**src/rtl/segment_transition_ctl.sv**
```systemverilog
// Purpose: segment sequencer for the double-buffered MOD/STM read path (optional GPIO trigger: SEGMENT_TRANSITION_GPIO_EN).
// Latency: UPDATE_SETTINGS to PENDING/ERR 1 cycle; transition condition to SEGMENT/START 1 cycle.
// Backpressure: none; requests are single-cycle pulses, and a newer request replaces a pending one.
module segment_transition_ctl #(
  parameter int CYCLE_WIDTH    = 15,
  parameter int REP_WIDTH      = 16,
  parameter int SYS_TIME_WIDTH = 56
) (
  input  logic                      CLK,
  input  logic                      RST_N,
  input  logic                      UPDATE_SETTINGS,
  input  logic                      REQ_RD_SEGMENT,
  input  logic [CYCLE_WIDTH-1:0]    REQ_CYCLE,
  input  logic [REP_WIDTH-1:0]      REQ_REP,
  input  logic [7:0]                TRANSITION_MODE,
  input  logic [63:0]               TRANSITION_VALUE,
  input  logic [SYS_TIME_WIDTH-1:0] SYS_TIME,
  input  logic [3:0]                GPIO_IN,
  input  logic                      IDX_UPDATE,
  input  logic [CYCLE_WIDTH-1:0]    IDX,
  output logic                      SEGMENT,
  output logic                      START,
  output logic                      STOP,
  output logic                      PENDING,
  output logic                      ERR
);

  localparam logic [7:0] MODE_SYNC_IDX = 8'h00;
  localparam logic [7:0] MODE_SYS_TIME = 8'h01;
  localparam logic [7:0] MODE_GPIO     = 8'h02;
  localparam logic [7:0] MODE_EXT      = 8'hF0;
  localparam logic [REP_WIDTH-1:0] REP_INF = '1;

  typedef enum logic {ST_RUN, ST_WAIT} state_t;

  state_t                    state_q, state_d;
  logic                      seg_q, seg_d;
  logic                      start_q, start_d;
  logic                      stop_q, stop_d;
  logic                      pending_q, pending_d;
  logic                      err_q, err_d;
  logic                      alt_q, alt_d;
  logic [CYCLE_WIDTH-1:0]    act_cycle_q, act_cycle_d;
  logic [REP_WIDTH-1:0]      act_rep_q, act_rep_d;
  logic [REP_WIDTH-1:0]      cnt_q, cnt_d;
  logic                      req_seg_q, req_seg_d;
  logic [CYCLE_WIDTH-1:0]    req_cycle_q, req_cycle_d;
  logic [REP_WIDTH-1:0]      req_rep_q, req_rep_d;
  logic [7:0]                req_mode_q, req_mode_d;
  logic [SYS_TIME_WIDTH-1:0] req_value_q, req_value_d;

  logic mode_ok;
  logic loop_end;
  logic switch_cond;
  logic unused_ok;

  // The active segment wraps when the sampler lands on its last index
  assign loop_end = IDX_UPDATE && (IDX == act_cycle_q);

`ifdef SEGMENT_TRANSITION_GPIO_EN
  logic [3:0] gpio_q, gpio_qq;
  logic       gpio_rise;

  // GPIO_IN is registered once; edges are taken between the registered copy and its previous value
  always_ff @(posedge CLK) begin
    if (!RST_N) begin
      gpio_q  <= '0;
      gpio_qq <= '0;
    end else begin
      gpio_q  <= GPIO_IN;
      gpio_qq <= gpio_q;
    end
  end

  assign gpio_rise = gpio_q[req_value_q[1:0]] & ~gpio_qq[req_value_q[1:0]];
  assign unused_ok = ^TRANSITION_VALUE[63:SYS_TIME_WIDTH];
`else
  assign unused_ok = ^{TRANSITION_VALUE[63:SYS_TIME_WIDTH], GPIO_IN};
`endif

  // Classify the incoming request mode
  always_comb begin
    mode_ok = 1'b0;
    case (TRANSITION_MODE)
      MODE_SYNC_IDX, MODE_SYS_TIME, MODE_EXT: mode_ok = 1'b1;
`ifdef SEGMENT_TRANSITION_GPIO_EN
      MODE_GPIO: mode_ok = 1'b1;
`endif
      default: mode_ok = 1'b0;
    endcase
  end

  // Transition condition of the pending request
  always_comb begin
    switch_cond = 1'b0;
    case (req_mode_q)
      MODE_SYNC_IDX, MODE_EXT: switch_cond = loop_end;
      MODE_SYS_TIME:           switch_cond = (SYS_TIME >= req_value_q);
`ifdef SEGMENT_TRANSITION_GPIO_EN
      MODE_GPIO:               switch_cond = gpio_rise;
`endif
      default:                 switch_cond = 1'b0;
    endcase
  end

  // Next-state: new requests take priority over a switch, a switch over loop counting
  always_comb begin
    state_d     = state_q;
    seg_d       = seg_q;
    start_d     = 1'b0;
    stop_d      = stop_q;
    pending_d   = pending_q;
    err_d       = err_q;
    alt_d       = alt_q;
    act_cycle_d = act_cycle_q;
    act_rep_d   = act_rep_q;
    cnt_d       = cnt_q;
    req_seg_d   = req_seg_q;
    req_cycle_d = req_cycle_q;
    req_rep_d   = req_rep_q;
    req_mode_d  = req_mode_q;
    req_value_d = req_value_q;

    if (UPDATE_SETTINGS) begin
      err_d = ~mode_ok;
      alt_d = 1'b0;
      if (mode_ok) begin
        if (REQ_RD_SEGMENT == seg_q) begin
          // Same segment: restart it in place with the new bounds
          act_cycle_d = REQ_CYCLE;
          act_rep_d   = REQ_REP;
          cnt_d       = '0;
          stop_d      = 1'b0;
          start_d     = 1'b1;
          alt_d       = (TRANSITION_MODE == MODE_EXT);
          pending_d   = 1'b0;
          state_d     = ST_RUN;
        end else begin
          req_seg_d   = REQ_RD_SEGMENT;
          req_cycle_d = REQ_CYCLE;
          req_rep_d   = REQ_REP;
          req_mode_d  = TRANSITION_MODE;
          req_value_d = TRANSITION_VALUE[SYS_TIME_WIDTH-1:0];
          pending_d   = 1'b1;
          state_d     = ST_WAIT;
        end
      end
    end else if (state_q == ST_WAIT) begin
      if (switch_cond) begin
        seg_d       = req_seg_q;
        start_d     = 1'b1;
        pending_d   = 1'b0;
        stop_d      = 1'b0;
        cnt_d       = '0;
        act_cycle_d = req_cycle_q;
        act_rep_d   = req_rep_q;
        alt_d       = (req_mode_q == MODE_EXT);
        state_d     = ST_RUN;
      end
    end else if (loop_end) begin
      if ((act_rep_q != REP_INF) && (cnt_q == act_rep_q)) begin
        if (alt_q) begin
          // Auto-alternate flips segments instead of stopping; both share the latched bounds
          seg_d   = ~seg_q;
          start_d = 1'b1;
          cnt_d   = '0;
        end else begin
          stop_d = 1'b1;
        end
      end else if (cnt_q != REP_INF) begin
        cnt_d = cnt_q + 1'b1;
      end
    end
  end

  // State and datapath registers
  always_ff @(posedge CLK) begin
    if (!RST_N) begin
      state_q     <= ST_RUN;
      seg_q       <= 1'b0;
      start_q     <= 1'b0;
      stop_q      <= 1'b0;
      pending_q   <= 1'b0;
      err_q       <= 1'b0;
      alt_q       <= 1'b0;
      act_cycle_q <= '0;
      act_rep_q   <= REP_INF;
      cnt_q       <= '0;
      req_seg_q   <= 1'b0;
      req_cycle_q <= '0;
      req_rep_q   <= '0;
      req_mode_q  <= MODE_SYNC_IDX;
      req_value_q <= '0;
    end else begin
      state_q     <= state_d;
      seg_q       <= seg_d;
      start_q     <= start_d;
      stop_q      <= stop_d;
      pending_q   <= pending_d;
      err_q       <= err_d;
      alt_q       <= alt_d;
      act_cycle_q <= act_cycle_d;
      act_rep_q   <= act_rep_d;
      cnt_q       <= cnt_d;
      req_seg_q   <= req_seg_d;
      req_cycle_q <= req_cycle_d;
      req_rep_q   <= req_rep_d;
      req_mode_q  <= req_mode_d;
      req_value_q <= req_value_d;
    end
  end

  assign SEGMENT = seg_q;
  assign START   = start_q;
  assign STOP    = stop_q;
  assign PENDING = pending_q;
  assign ERR     = err_q;

endmodule

```
**config.mk**
```make
export PLATFORM = ihp-sg13g2
export DESIGN_NAME = segment_transition_ctl
export DESIGN_NICKNAME = d
export VERILOG_FILES = /design/src/rtl/segment_transition_ctl.sv
export SDC_FILE = /design/constraint.sdc
export NUM_CORES = 1
export LEC_CHECK = 0
export ABC_AREA = 1
export BUFFER_PORTS_ARGS = -buffer_cell sg13g2_buf_1
export CORE_ASPECT_RATIO = 1.25
export CORE_MARGIN = 20
export CORE_UTILIZATION = 45
export CTS_CLUSTER_DIAMETER = 200
export CTS_CLUSTER_SIZE = 4
export DETAILED_ROUTE_END_ITERATION = 10
export PLACE_DENSITY = 0.77
export SLEW_MARGIN = 10
export SYNTH_ARGS = -nofsm -noshare
export SYNTH_HDL_FRONTEND = slang
export SYNTH_SLANG_ARGS = --single-unit
```
**constraint.sdc**
```tcl
create_clock -name CLK -period 2.9 [get_ports CLK]
set_input_delay 0.145 -clock CLK [delete_from_list [all_inputs] [get_ports CLK]]
set_output_delay 0.145 -clock CLK [all_outputs]
set_load 0.005 [all_outputs]
```
==> summary.md, run 1 <==
| Metric | Value |
|---|---|
| Seq cells post-synth | 150 |
| Rows | 55 |
| Total GRT Usage | 0.08999 |
| Sum Neg Setup Slack | 0 ps |
| DR pass1 iterations | 4 |
| Maximum clock insertion buffer count | 3 |
| Clock Root Buffer | buf_8 |
| Status | finished with violations |
| Crit path max fanout | 8 |
| Synthesized area | 16,050 um^2 |
| Fin crit period | 2336 ps |
| Post-route DRC | 0 |
| CP Buf/Inv Count | 5 |
| CP delay by family, top | simple AND/OR/NAND/NOR gates |
| Port Buffer Count | between 150 and 200 |
| Pins over their fanout limit | 1 |
| CP max-delay cell | buf_1 |
| RD Place Congestion | 0.5842 |
| Top cells by area, synth | dfrbpq_1 46%, nand2_1 11%, o21ai_1 8.2%, a21oi_1 6.5%, inv_1 6.1% |
| Slew Limit Fails | 0 |
| Fin crit share | 0.8054 |
| Antenna viol nets, final | 0 |
| Clock transition at path regs | ~30 ps |
| Post-Syn Instances | 1,187 |
| Ys Warns | 1 |
| Crit path capture type | flop |
| Via density | 5.301 |
| Number of distinct library cells after synthesis | 35 |
| Max-Cap Viols | 0 |
| Top-count cell post-synth | nand2_1 |
| Area Growth Syn to Fin | 32.31% |
| RSZ-0062 raised after global routing | false |
| Clock sink count | 150 |
| Chip width | 208.9 um |
| Net Sw Frac | 0.1719 |
| Largest net degree at the start of global routing | 17 |
| Design Power | 0.005665 W |
| DR vias | 8,863 |
| CP arrival | 2580 ps |
| First-pass GRT wire length | 55,490 um |
| Post-synthesis sequential area ratio | 0.4579 |
| Die ar. | 52,470 um^2 |
| Critical Path RT | approximately 3100 ps |
| Final setup skew | 9.147 ps |
| Fill cells | around 1,900 |
| Starting DRT DRC Count | 491 |
| CP Class | reg -> reg |
| ANT cells | 0 |
| Max_slew headroom | 0.8553 |
| Clk Latency, worst-skew pair | 370 ps |
| Die H | 251.2 um |
| CTS tree | built |
| Cells resized by post-CTS repair | 0 |
| Net Switching | 0.0009738 W |
| CP Launch Type | flop |
| Commonest cells post-synth | 237 x nand2_1, 179 x inv_1, 150 x dfrbpq_1 |
| Initial antenna violation count | 0 |
| Worst hold path class | in -> reg |
| Static Leak | slightly below 1000 nW |
| Worst-margin pin slew | 362.8 ps |
| Final hold vios | 0 |
| Area leader, netlist | dfrbpq_1 |
| Hpwl dp | 26,850 um |
| Share of layout cells above drive strength 1 | 0.05383 |
| Cell-internal power | 0.004690 W |
| Fmax | ~430 MHz |
| Pwr/cell area | 266.8 nW/um^2 |
| Worst-path cell chain | inv_1, a22oi_1, inv_1, nor3_2, inv_1, nor4_2, nand2b_1, nor4_1, nand2_1, nand2_1, nand2_1, nand2_1, nand2_2, nand3_1, nand3_1, nor2_2, buf_1, buf_1, nand2_1, nand3_1 |
| Clock power frac | 0.417 |
| Detailed Route WL | between 30,000 and 40,000 um |
| Cts bufs inserted | between 40 and 50 |
| I/O pin count | 188 |
| Flop pwr share | 0.506 |
| Routed len/inst | between 20 and 25 um |
| Nets | around 1,800 |
| Maximum VDD drop | ~0.013 V |
| Yosys top cell area share | 0.4579 |
| Tap Count | 0 |
| Grt ovf | 0 |
| H-tree levels | 5 |
| Ys flop type | dfrbpq_1 |
| Slowest stage delay, CP | 190 ps |
| Vias in the first global route | 8,799 |
| Comb power frac | 0.077 |
| Most frequent CP cell | nand2_1 |
| Mean Syn Cell Area | between 10 and 15 um^2 |
| Initial Utilization | 0.4582 |
| Count of final setup violators | 0 |
| Failing checks | fanout limit |
| R2R setup slack | roughly 560 ps |
| CORE AREA | 35,030 um^2 |
==> metrics by stage <==
stage	hold WS [ps]	worst slack, ps	instances	util	cell area (um^2)
after floorplan	258.0	1062	1336	-	17130
after global placement	271.9	651.9	1532	0.5240	18350
after detailed placement	275.7	575.5	1532	0.5240	18350
after CTS	0.2062	552.8	1671	0.6058	21220
after global routing	3.251	323.4	1672	0.6063	21240
final	17.58	564.4	1672	0.6063	21240
==> layout by cell type, fill, tap and decap left out, types with 8 or more instances in the layout <==
cell type / count
nor3_1: 22
nand4_1: 15
nor2b_2: 11
xnor2_1: 8
a22oi_1: 22
nor4_1: 13
nor2_2: 12
dlygate4sd3_1: 81
buf_8: 33
o21ai_1: 145
buf_1: 251
nor2b_1: 37
nand3_1: 47
inv_1: 189
buf_16: 16
xor2_1: 15
nand2b_1: 15
dfrbpq_1: 150
a21oi_1: 115
tiehi: 150
nor2_1: 55
nand2_1: 237
==> flip-flops by register name (all words and copies together), names as in the netlist <==
| register | cells |
|---|---|
| req_value_q | 56 |
| act_rep_q | 16 |
| cnt_q | 16 |
| req_rep_q | 16 |
| act_cycle_q | 15 |
| req_cycle_q | 15 |
| req_mode_q | 8 |
| ERR | 1 |
| PENDING | 1 |
| SEGMENT | 1 |
| START | 1 |
| STOP | 1 |
| alt_q | 1 |
| req_seg_q | 1 |
| state_q | 1 |
==> cells by family after synthesis <==
| logic type | Yosys count | share of synthesized area |
|---|---|---|
| AND/OR/NAND/NOR | 485 | 0.2529 |
| AO/OA/AOI/OAI | 285 | 0.1646 |
| buffers and inverters | 243 | 0.1034 |
| flip-flops | 150 | 0.4579 |
| XOR/XNOR | 23 | 0.02080 |
| other | 1 | 0.0004522 |
==> cell type report <==
| type | instances | area [um^2] | share of cell area |
|---|---|---|---|
| clock inverter | 10 | 54.43 | 0.002563 |
| multi-input combinational | 793 | 7034 | 0.3313 |
| timing repair buffer | 334 | 3163 | 0.1489 |
| sequential | 150 | 7348 | 0.3460 |
| tie | 150 | 1089 | 0.05126 |
| inverter | 186 | 1043 | 0.04913 |
| clock buffer | 49 | 1504 | 0.07083 |
==> layer usage <==
metal   track usage  vias to the layer above  wire, um
Metal4     0.003102                        2      1358
Metal3       0.1294                      232     14250
Metal1            -                     4770         -
Metal5            0                        -        22
Metal2       0.2424                     3859     19210
==> worst min-delay path: cells and delay by family <==
family,cells,cell delay [ps]
compound gates,2,150
buf+inv,1,50
==> power by group through the flow <==
stage               combinational (W)  clock (W)  sequential, W
finish                       0.000436    0.00236        0.00287
global route                 0.000490    0.00249        0.00287
CTS                          0.000429    0.00240        0.00287
detailed placement           0.000359          0        0.00289
global placement             0.000349          0        0.00289
floorplan                    0.000255          0        0.00288
==> worst paths after layout <==
kind               endpoint  cells after the start           startpoint
min reg2reg   req_mode_q[2]                      2        req_mode_q[2]
min          req_value_q[1]                      3  TRANSITION_VALUE[1]
max reg2reg    act_rep_q[5]                     20      req_value_q[34]
max            act_rep_q[5]                     20      req_value_q[34]
==> what timing repair did <==
item / in CTS / in global routing
setup buffers: 0 / 0
endpoints found under the setup margin: 0 / 0
endpoints found under the hold margin: 80 / 1
hold buffers: 80 / 1
Power figures use the tool's default switching activity.
==> inputs of run 2 (changes only) <==
==> constraint.sdc (replaced) <==
create_clock -name CLK -period 2.2 [get_ports CLK]
set_input_delay 0.11 -clock CLK [delete_from_list [all_inputs] [get_ports CLK]]
set_output_delay 0.11 -clock CLK [all_outputs]
set_load 0.005 [all_outputs]
==> run 2 against run 1 <==
Net effect:
- the flow finishes with violations (fanout limit, setup timing)
- maximum frequency increased by 0.24%
- first-iteration DRC count shrank 8.1%
- non-clock buffer count up 90
- sequential cell count unchanged
- via count up 8.9%
- largest power group unchanged
- highest routed layer unchanged
==> summary.md, run 2 (synthesis gave the netlist of run 1 again) <==
| Metric | Value |
|---|---|
| CORE AREA | 35,030 um^2 (unchanged) |
| CP max-delay cell | dfrbpq_2 |
| First-pass GRT wire length | 57,610 um (+3.8%) |
| I/O pin count | 188 (unchanged) |
| Largest net degree at the start of global routing | 17 (unchanged) |
| Status | finished with violations |
| Initial Utilization | 0.4582 (unchanged) |
| Die H | 251.2 um (unchanged) |
| DR pass1 iterations | 5 (+1) |
| Stages on worst setup path | 28 (+40%) |
| Die ar. | 52,470 um^2 (unchanged) |
| Area Growth Syn to Fin | 39.52% |
| DR vias | 9,650 (+8.9%) |
| CP Launch Type | flop |
| Final hold vios | 0 (unchanged) |
| Initial antenna violation count | 0 (unchanged) |
| Maximum clock insertion buffer count | 3 (unchanged) |
| Max-Cap Viols | 0 (unchanged) |
| Vias in the first global route | 9,166 (+4.2%) |
| Cts bufs inserted | 49 (unchanged) |
| Final setup skew | 13.49 ps (+4.348 ps) |
| Static Leak | 955.0 nW (-3.8%) |
| Setup WS post-layout | -130.0 ps (-694.4 ps) |
| Critical Path RT | 2440 ps (-700 ps) |
| Max reg flops | 56 (unchanged) |
| Core Util, Final | 0.6393 (+0.03305) |
| CP Buf/Inv Count | 24 (+19) |
| Placed cells | 1,539 (+0.46%) |
| Worst hold path class | in -> reg |
| Count of final setup violators | 1 (+1) |
| Maximum VDD drop | 0.006602 V (-49%) |
| Fin crit share | 1.059 (+0.2537) |
| Reg2Reg Launch Point | cnt_q[0] |
| CP Class | reg -> reg |
| Pins over their fanout limit | 1 (unchanged) |
| Design Power | 0.007578 W (+34%) |
| Clock transition at path regs | 30 ps (about the same) |
| Slowest stage delay, CP | 200 ps (about the same) |
| Most frequent CP cell | buf_1 |
| CTS tree | built |
| RSZ-0062 raised after global routing | true |
| Port Buffer Count | 175 (unchanged) |
| Antenna viol nets, final | 0 (unchanged) |
| ANT cells | 0 (unchanged) |
| Crit path max fanout | 3 (-5) |
| Critical Path Sink | cnt_q[1] |
| Clock Root Buffer | buf_8 |
| Nets | 1,937 (+4.9%) |
| Fmax | 429.2 MHz (+0.24%) |
| RD Place Congestion | 0.5860 (+0.31%) |
| Via density | 5.477 (+3.3%) |
| Tap Count | 0 (unchanged) |
| Max_slew headroom | 0.8664 (+0.01113) |
| Sum Neg Setup Slack | -130.0 ps (-130.0 ps) |
| Most frequent cells in the layout | 315 x buf_1, 196 x nand2_1, 189 x inv_1, 150 x tiehi, 147 x dfrbpq_1 |
| Reg area | 7354 um^2 (about the same) |
| Reg2Reg Depth | 28 (+40%) |
| Fin crit period | 2330 ps (-5.621 ps) |
| Final Instance Count excl. Fillers | 1,762 (+5.4%) |
| R2r endpoint | cnt_q[1] |
| Starting DRT DRC Count | 451 (-8.1%) |
| Total GRT Usage | 0.09359 (+0.003598) |
| Failing checks | fanout limit, setup timing |
| H-tree levels | 5 (unchanged) |
| Routed len/inst | 22.02 um (+5.7%) |
| CP arrival | 2570 ps (about the same) |
| Share of layout cells above drive strength 1 | 0.08854 (+0.03471) |
| R2R setup slack | -130 ps (-690 ps) |
| Hpwl dp | 27,370 um (+1.9%) |
| Crit path capture type | flop |
| Post-route DRC | 0 (unchanged) |
| Multi-input logic area | 7201 um^2 (+2.4%) |
| Critical path startpoint | cnt_q[0] |
| Clock sink count | 150 (unchanged) |
| Grt ovf | 0 (unchanged) |
| Pwr/cell area | 338.4 nW/um^2 (+27%) |
| Worst-margin pin slew | 334.9 ps (-27.91 ps) |
| Slew Limit Fails | 0 (unchanged) |
| Detailed Route WL | 38,810 um (+11%) |
| Most common cell after layout, fill and taps aside | buf_1 |
| Rows | 55 (unchanged) |
| Chip width | 208.9 um (unchanged) |
| Clk Latency, worst-skew pair | 370 ps (about the same) |
| Largest Register | req_value_q |
| CP delay by family, top | buffers and inverters |
| Fill cells | 1,732 (-7.1%) |
==> run 2: cell types whose count changed in the layout (fill, tap and decap cells not counted), moves of 2 or more <==
cell / change
buf_1: +64
nand2_1: -41
nand2_2: +41
dlygate4sd3_1: +7
buf_2: +6
buf_4: +5
buf_16: +4
buf_8: +4
dfrbpq_1: -3
dfrbpq_2: +3
nor2b_1: -2
nor2b_2: +2
==> run 2: worst register-to-register path, delay by kind of cell (launching register included) <==
| family | cells | stage delay [ps] |
|---|---|---|
| buffers and inverters | 24 | 1700 |
| flip-flops | 1 | 200 |
| AND/OR/NAND/NOR | 4 | 310 |
==> run 2: layout make-up <==
class                      instances  share of cell area
clock inverter                    10            0.002431
sequential                       150              0.3284
tie                              150             0.04861
clock buffer                      49             0.06717
multi-input combinational        793              0.3216
inverter                         186             0.04675
timing repair buffer             424              0.1851
==> run 2: how the worst min path moves through the flow <==
stage | to | start | depth (start not counted)
floorplan | req_cycle_q[12] | REQ_CYCLE[12] | 2
global placement | req_mode_q[1] | req_mode_q[1] | 2
detailed placement | req_mode_q[1] | req_mode_q[1] | 2
CTS | req_value_q[0] | TRANSITION_VALUE[0] | 3
global route | req_value_q[0] | TRANSITION_VALUE[0] | 3
finish | req_value_q[0] | TRANSITION_VALUE[0] | 3
==> run 2: timing repair <==
| action | CTS | global route |
|---|---|---|
| hold buffers | 88 | 0 |
| setup buffers | 2 | 77 |
| gates resized for setup | 0 | 71 |
| hold endpoints to repair | 88 | 0 |
| setup endpoints to repair | 3 | 47 |
| pin swaps | 0 | 13 |
==> run 2: power breakdown <==
part           internal [W]  total [W]  switching [W]
logic              0.000316   0.000657       0.000340
registers           0.00374    0.00378      0.0000356
clock network       0.00217    0.00314       0.000973
total               0.00623    0.00758        0.00135
==> run 2: stage by stage <==
stage / hold slack [ps] / setup WS, ps / instance area [um^2]
2_1_floorplan: 250.7 / 362.1 / 17130
3_3_place_gp: 271.5 / 59.22 / 18450
3_5_place_dp: 273.6 / 23.26 / 18450
4_1_cts: 17.23 / 15.01 / 21470
5_1_grt: 7.844 / -363.3 / 22390
6_report: 13.25 / -130.0 / 22390
==> run 2: routing by layer <==
layer | share of wire | GRT usage | wire length, um
Metal5 | 0.000026 | 0 | 1
Metal4 | 0.064 | 0.004308 | 2469
Metal3 | 0.39 | 0.1316 | 14960
Metal2 | 0.55 | 0.2550 | 21370
==> inputs of run 3 (changes only) <==
--- a/config.mk
+++ b/config.mk
@@ -9,11 +9,11 @@
 export BUFFER_PORTS_ARGS = -buffer_cell sg13g2_buf_1
 export CORE_ASPECT_RATIO = 1.25
 export CORE_MARGIN = 20
-export CORE_UTILIZATION = 45
+export CORE_UTILIZATION = 50
 export CTS_CLUSTER_DIAMETER = 200
 export CTS_CLUSTER_SIZE = 4
 export DETAILED_ROUTE_END_ITERATION = 10
-export PLACE_DENSITY = 0.77
+export PLACE_DENSITY = 0.83
 export SLEW_MARGIN = 10
 export SYNTH_ARGS = -nofsm -noshare
 export SYNTH_HDL_FRONTEND = slang
==> constraint.sdc (replaced) <==
create_clock -name CLK -period 2.3 [get_ports CLK]
set_input_delay 0.115 -clock CLK [delete_from_list [all_inputs] [get_ports CLK]]
set_output_delay 0.115 -clock CLK [all_outputs]
set_load 0.005 [all_outputs]
==> run 3 against run 2 <==
Net effect:
- the run ends with fanout limit unresolved
- first-iteration DRC count grew 40%
- final cell count is 3.5% lower
- worst hold slack gained 15 ps
- via count is 2.9% lower
- clock power decreased by 5%
- sequential cell count is the same
- maximum frequency grew 8.3%
- power is 5.0% lower
- die area down 8.3%
- critical endpoint is now cnt_q[15]
- largest cell class unchanged
- highest routed layer unchanged
==> summary.md, run 3 (synthesis gave the netlist of run 1 again) <==
| Metric | Value |
|---|---|
| Status | finished with violations |
| Failing checks | fanout limit |
| Cell-internal power | 0.005936 W (-4.7%) |
| Via density | 5.510 (+0.60%) |
| Most frequent cells in the layout | 257 x buf_1, 237 x nand2_1, 189 x inv_1, 150 x tiehi, 148 x dfrbpq_1 |
| CP delay by family, top | simple AND/OR/NAND/NOR gates |
| GRT Max-Usage Layer | Metal2 |
| Grt ovf | 0 (unchanged) |
| Antenna viol nets, final | 0 (unchanged) |
| Total GRT Usage | 0.1003 (+0.006670) |
| Crit path max fanout | 5 (+2) |
| Clock transition at path regs | 30 ps (about the same) |
| CP Class | reg -> reg |
| Most frequent CP cell | nor2_2 |
| I/O pin count | 188 (unchanged) |
| Crit path capture type | flop |
| Fmax | 464.8 MHz (+8.3%) |
| Cts bufs inserted | 49 (unchanged) |
| Count of final setup violators | 0 (-1) |
| Static Leak | 765.6 nW (-20%) |
| CTS tree | built |
| Pins over their fanout limit | 1 (unchanged) |
| Reg2Reg Depth | 27 (-3.6%) |
| Hpwl dp | 26,730 um (-2.3%) |
| Nets | 1,876 (-3.1%) |
| Max_slew headroom | 0.8786 (+0.01216) |
| Final setup skew | 9.647 ps (-3.847 ps) |
| Worst hold path class | in -> reg |
| Maximum clock insertion buffer count | 3 (unchanged) |
| Final Instance Count excl. Fillers | 1,701 (-3.5%) |
| Critical Path Sink | cnt_q[15] |
| CP arrival | 2400 ps (-170 ps) |
| Rows | 52 (-5.5%) |
| Tap Count | 0 (unchanged) |
| Critical path startpoint | cnt_q[2] |
| Critical Path RT | 2550 ps (+110 ps) |
| Fin crit share | 0.9353 (-0.1237) |
| DR pass1 iterations | 5 (unchanged) |
| CORE AREA | 31,420 um^2 (-10%) |
| Area Growth Syn to Fin | 34.78% |
| Starting DRT DRC Count | 633 (+40%) |
| Flop pwr share | 0.502 (+0.003) |
| WHS | 27.83 ps (+14.58 ps) |
| Clock sink count | 150 (unchanged) |
| CP max-delay cell | dfrbpq_1 |
| Vias in the first global route | 8,782 (-4.2%) |
| Slowest stage delay, CP | 240 ps (+40 ps) |
| DR vias | 9,372 (-2.9%) |
| Die ar. | 48,120 um^2 (-8.3%) |
| Initial Utilization | 0.5109 (+0.05263) |
| Most common cell after layout, fill and taps aside | buf_1 |
| Max-Cap Viols | 0 (unchanged) |
| Hold path start | TRANSITION_VALUE[0] |
| Net Sw Frac | 0.1751 (-0.002870) |
| Sum Neg Setup Slack | 0 ps (+130.0 ps) |
| CP Launch Type | flop |
| Worst-margin pin slew | 304.4 ps (-30.50 ps) |
| Post-route DRC | 0 (unchanged) |
| H-tree levels | 5 (unchanged) |
| Initial antenna violation count | 0 (unchanged) |
| Chip width | 200.3 um (-4.1%) |
| Reg2Reg Launch Point | cnt_q[2] |
| GR Util Metal2 | 0.2742 (+0.01925) |
| Metal4 usage | 0.008925 (+0.004616) |
| Share of layout cells above drive strength 1 | 0.06408 (-0.02446) |
| First-pass GRT wire length | 56,460 um (-2.0%) |
| Net Switching | 0.001260 W (-6.6%) |
| Clock Root Buffer | buf_8 |
| Port Buffer Count | 175 (unchanged) |
| ANT cells | 0 (unchanged) |
| Slew Limit Fails | 0 (unchanged) |
| Clock power frac | 0.416 (+0.002) |
| Detailed Route WL | 37,160 um (-4.2%) |
| Fin crit period | 2151 ps (-178.7 ps) |
| Max reg flops | 56 (unchanged) |
| Maximum VDD drop | 0.003225 V (-51%) |
| Metal3 Usage GRT | 0.1333 (+0.001716) |
| Comb power frac | 0.082 (-0.005) |
| Pwr/cell area | 332.7 nW/um^2 (-1.7%) |
| Clk Latency, worst-skew pair | 370 ps (about the same) |
| RSZ-0062 raised after global routing | true |
| Routed len/inst | 21.85 um (-0.81%) |
| Die H | 240.3 um (-4.3%) |
| R2R setup slack | 150 ps (+280 ps) |
| CP Buf/Inv Count | 8 (-67%) |
| R2r endpoint | cnt_q[15] |
| RD Place Congestion | 0.5159 (-12%) |
| Largest net degree at the start of global routing | 17 (unchanged) |
| Stages on worst setup path | 27 (-3.6%) |
| Final hold vios | 0 (unchanged) |
| Placed cells | 1,537 (-0.13%) |
| Largest Register | req_value_q |
run 3: what timing repair did:
| item | in CTS | in global routing |
|---|---|---|
| setup buffers | 0 | 17 |
| hold buffers | 87 | 1 |
| setup endpoints to repair | 0 | 46 |
| resized for setup | 0 | 10 |
| endpoints found under the hold margin | 87 | 1 |
run 3: layout make-up:
class,count,area [um^2]
Clock buffer,49,1504
Clock inverter,10,54.43
Fill cell,1488,9785
Inverter,186,1043
Multi-Input combinational cell,793,7045
Sequential cell,150,7352
Tie cell,150,1089
Timing Repair Buffer,363,3545
run 3: routing by layer:
layer | vias to the layer above | wire (um)
Metal3 | 407 | 14120
Metal5 | - | 4
Metal4 | 2 | 2976
Metal1 | 4833 | -
Metal2 | 4130 | 20060
run 3: how the worst min path moves through the flow:
stage                     depth (start not counted)  slack, ps              end
after floorplan                                   2        260  req_cycle_q[12]
after detailed placement                          2        270    req_mode_q[1]
after CTS                                         3          1  req_value_q[53]
final                                             3         30   req_value_q[0]
after global routing                              3         20  req_value_q[29]
after global placement                            2        270    req_mode_q[3]
run 3: power by group through the flow:
stage	registers [W]	clock network, W	logic [W]
after floorplan	0.00363	0	0.000321
after detailed placement	0.00364	0	0.000459
after CTS	0.00361	0.00302	0.000556
after global placement	0.00364	0	0.000444
after global routing	0.00362	0.00315	0.000651
final	0.00362	0.00299	0.000588
run 3: per-stage QoR:
stage | power (W) | worst slack, ps | area (um^2) | utilization
after CTS | 0.007189 | 43.91 | 21430 | 0.6822
after detailed placement | 0.004102 | 103.0 | 18450 | 0.5874
after global routing | 0.007420 | -45.01 | 21630 | 0.6886
final | 0.007197 | 148.7 | 21630 | 0.6886
after floorplan | 0.003953 | 462.1 | 17130 | -
after global placement | 0.004085 | 186.9 | 18450 | 0.5874
run 3: tightest hold or removal path: cells and delay by family:
family	cells	cell delay, ps
buffers and inverters	1	50
AO/OA/AOI/OAI	2	170
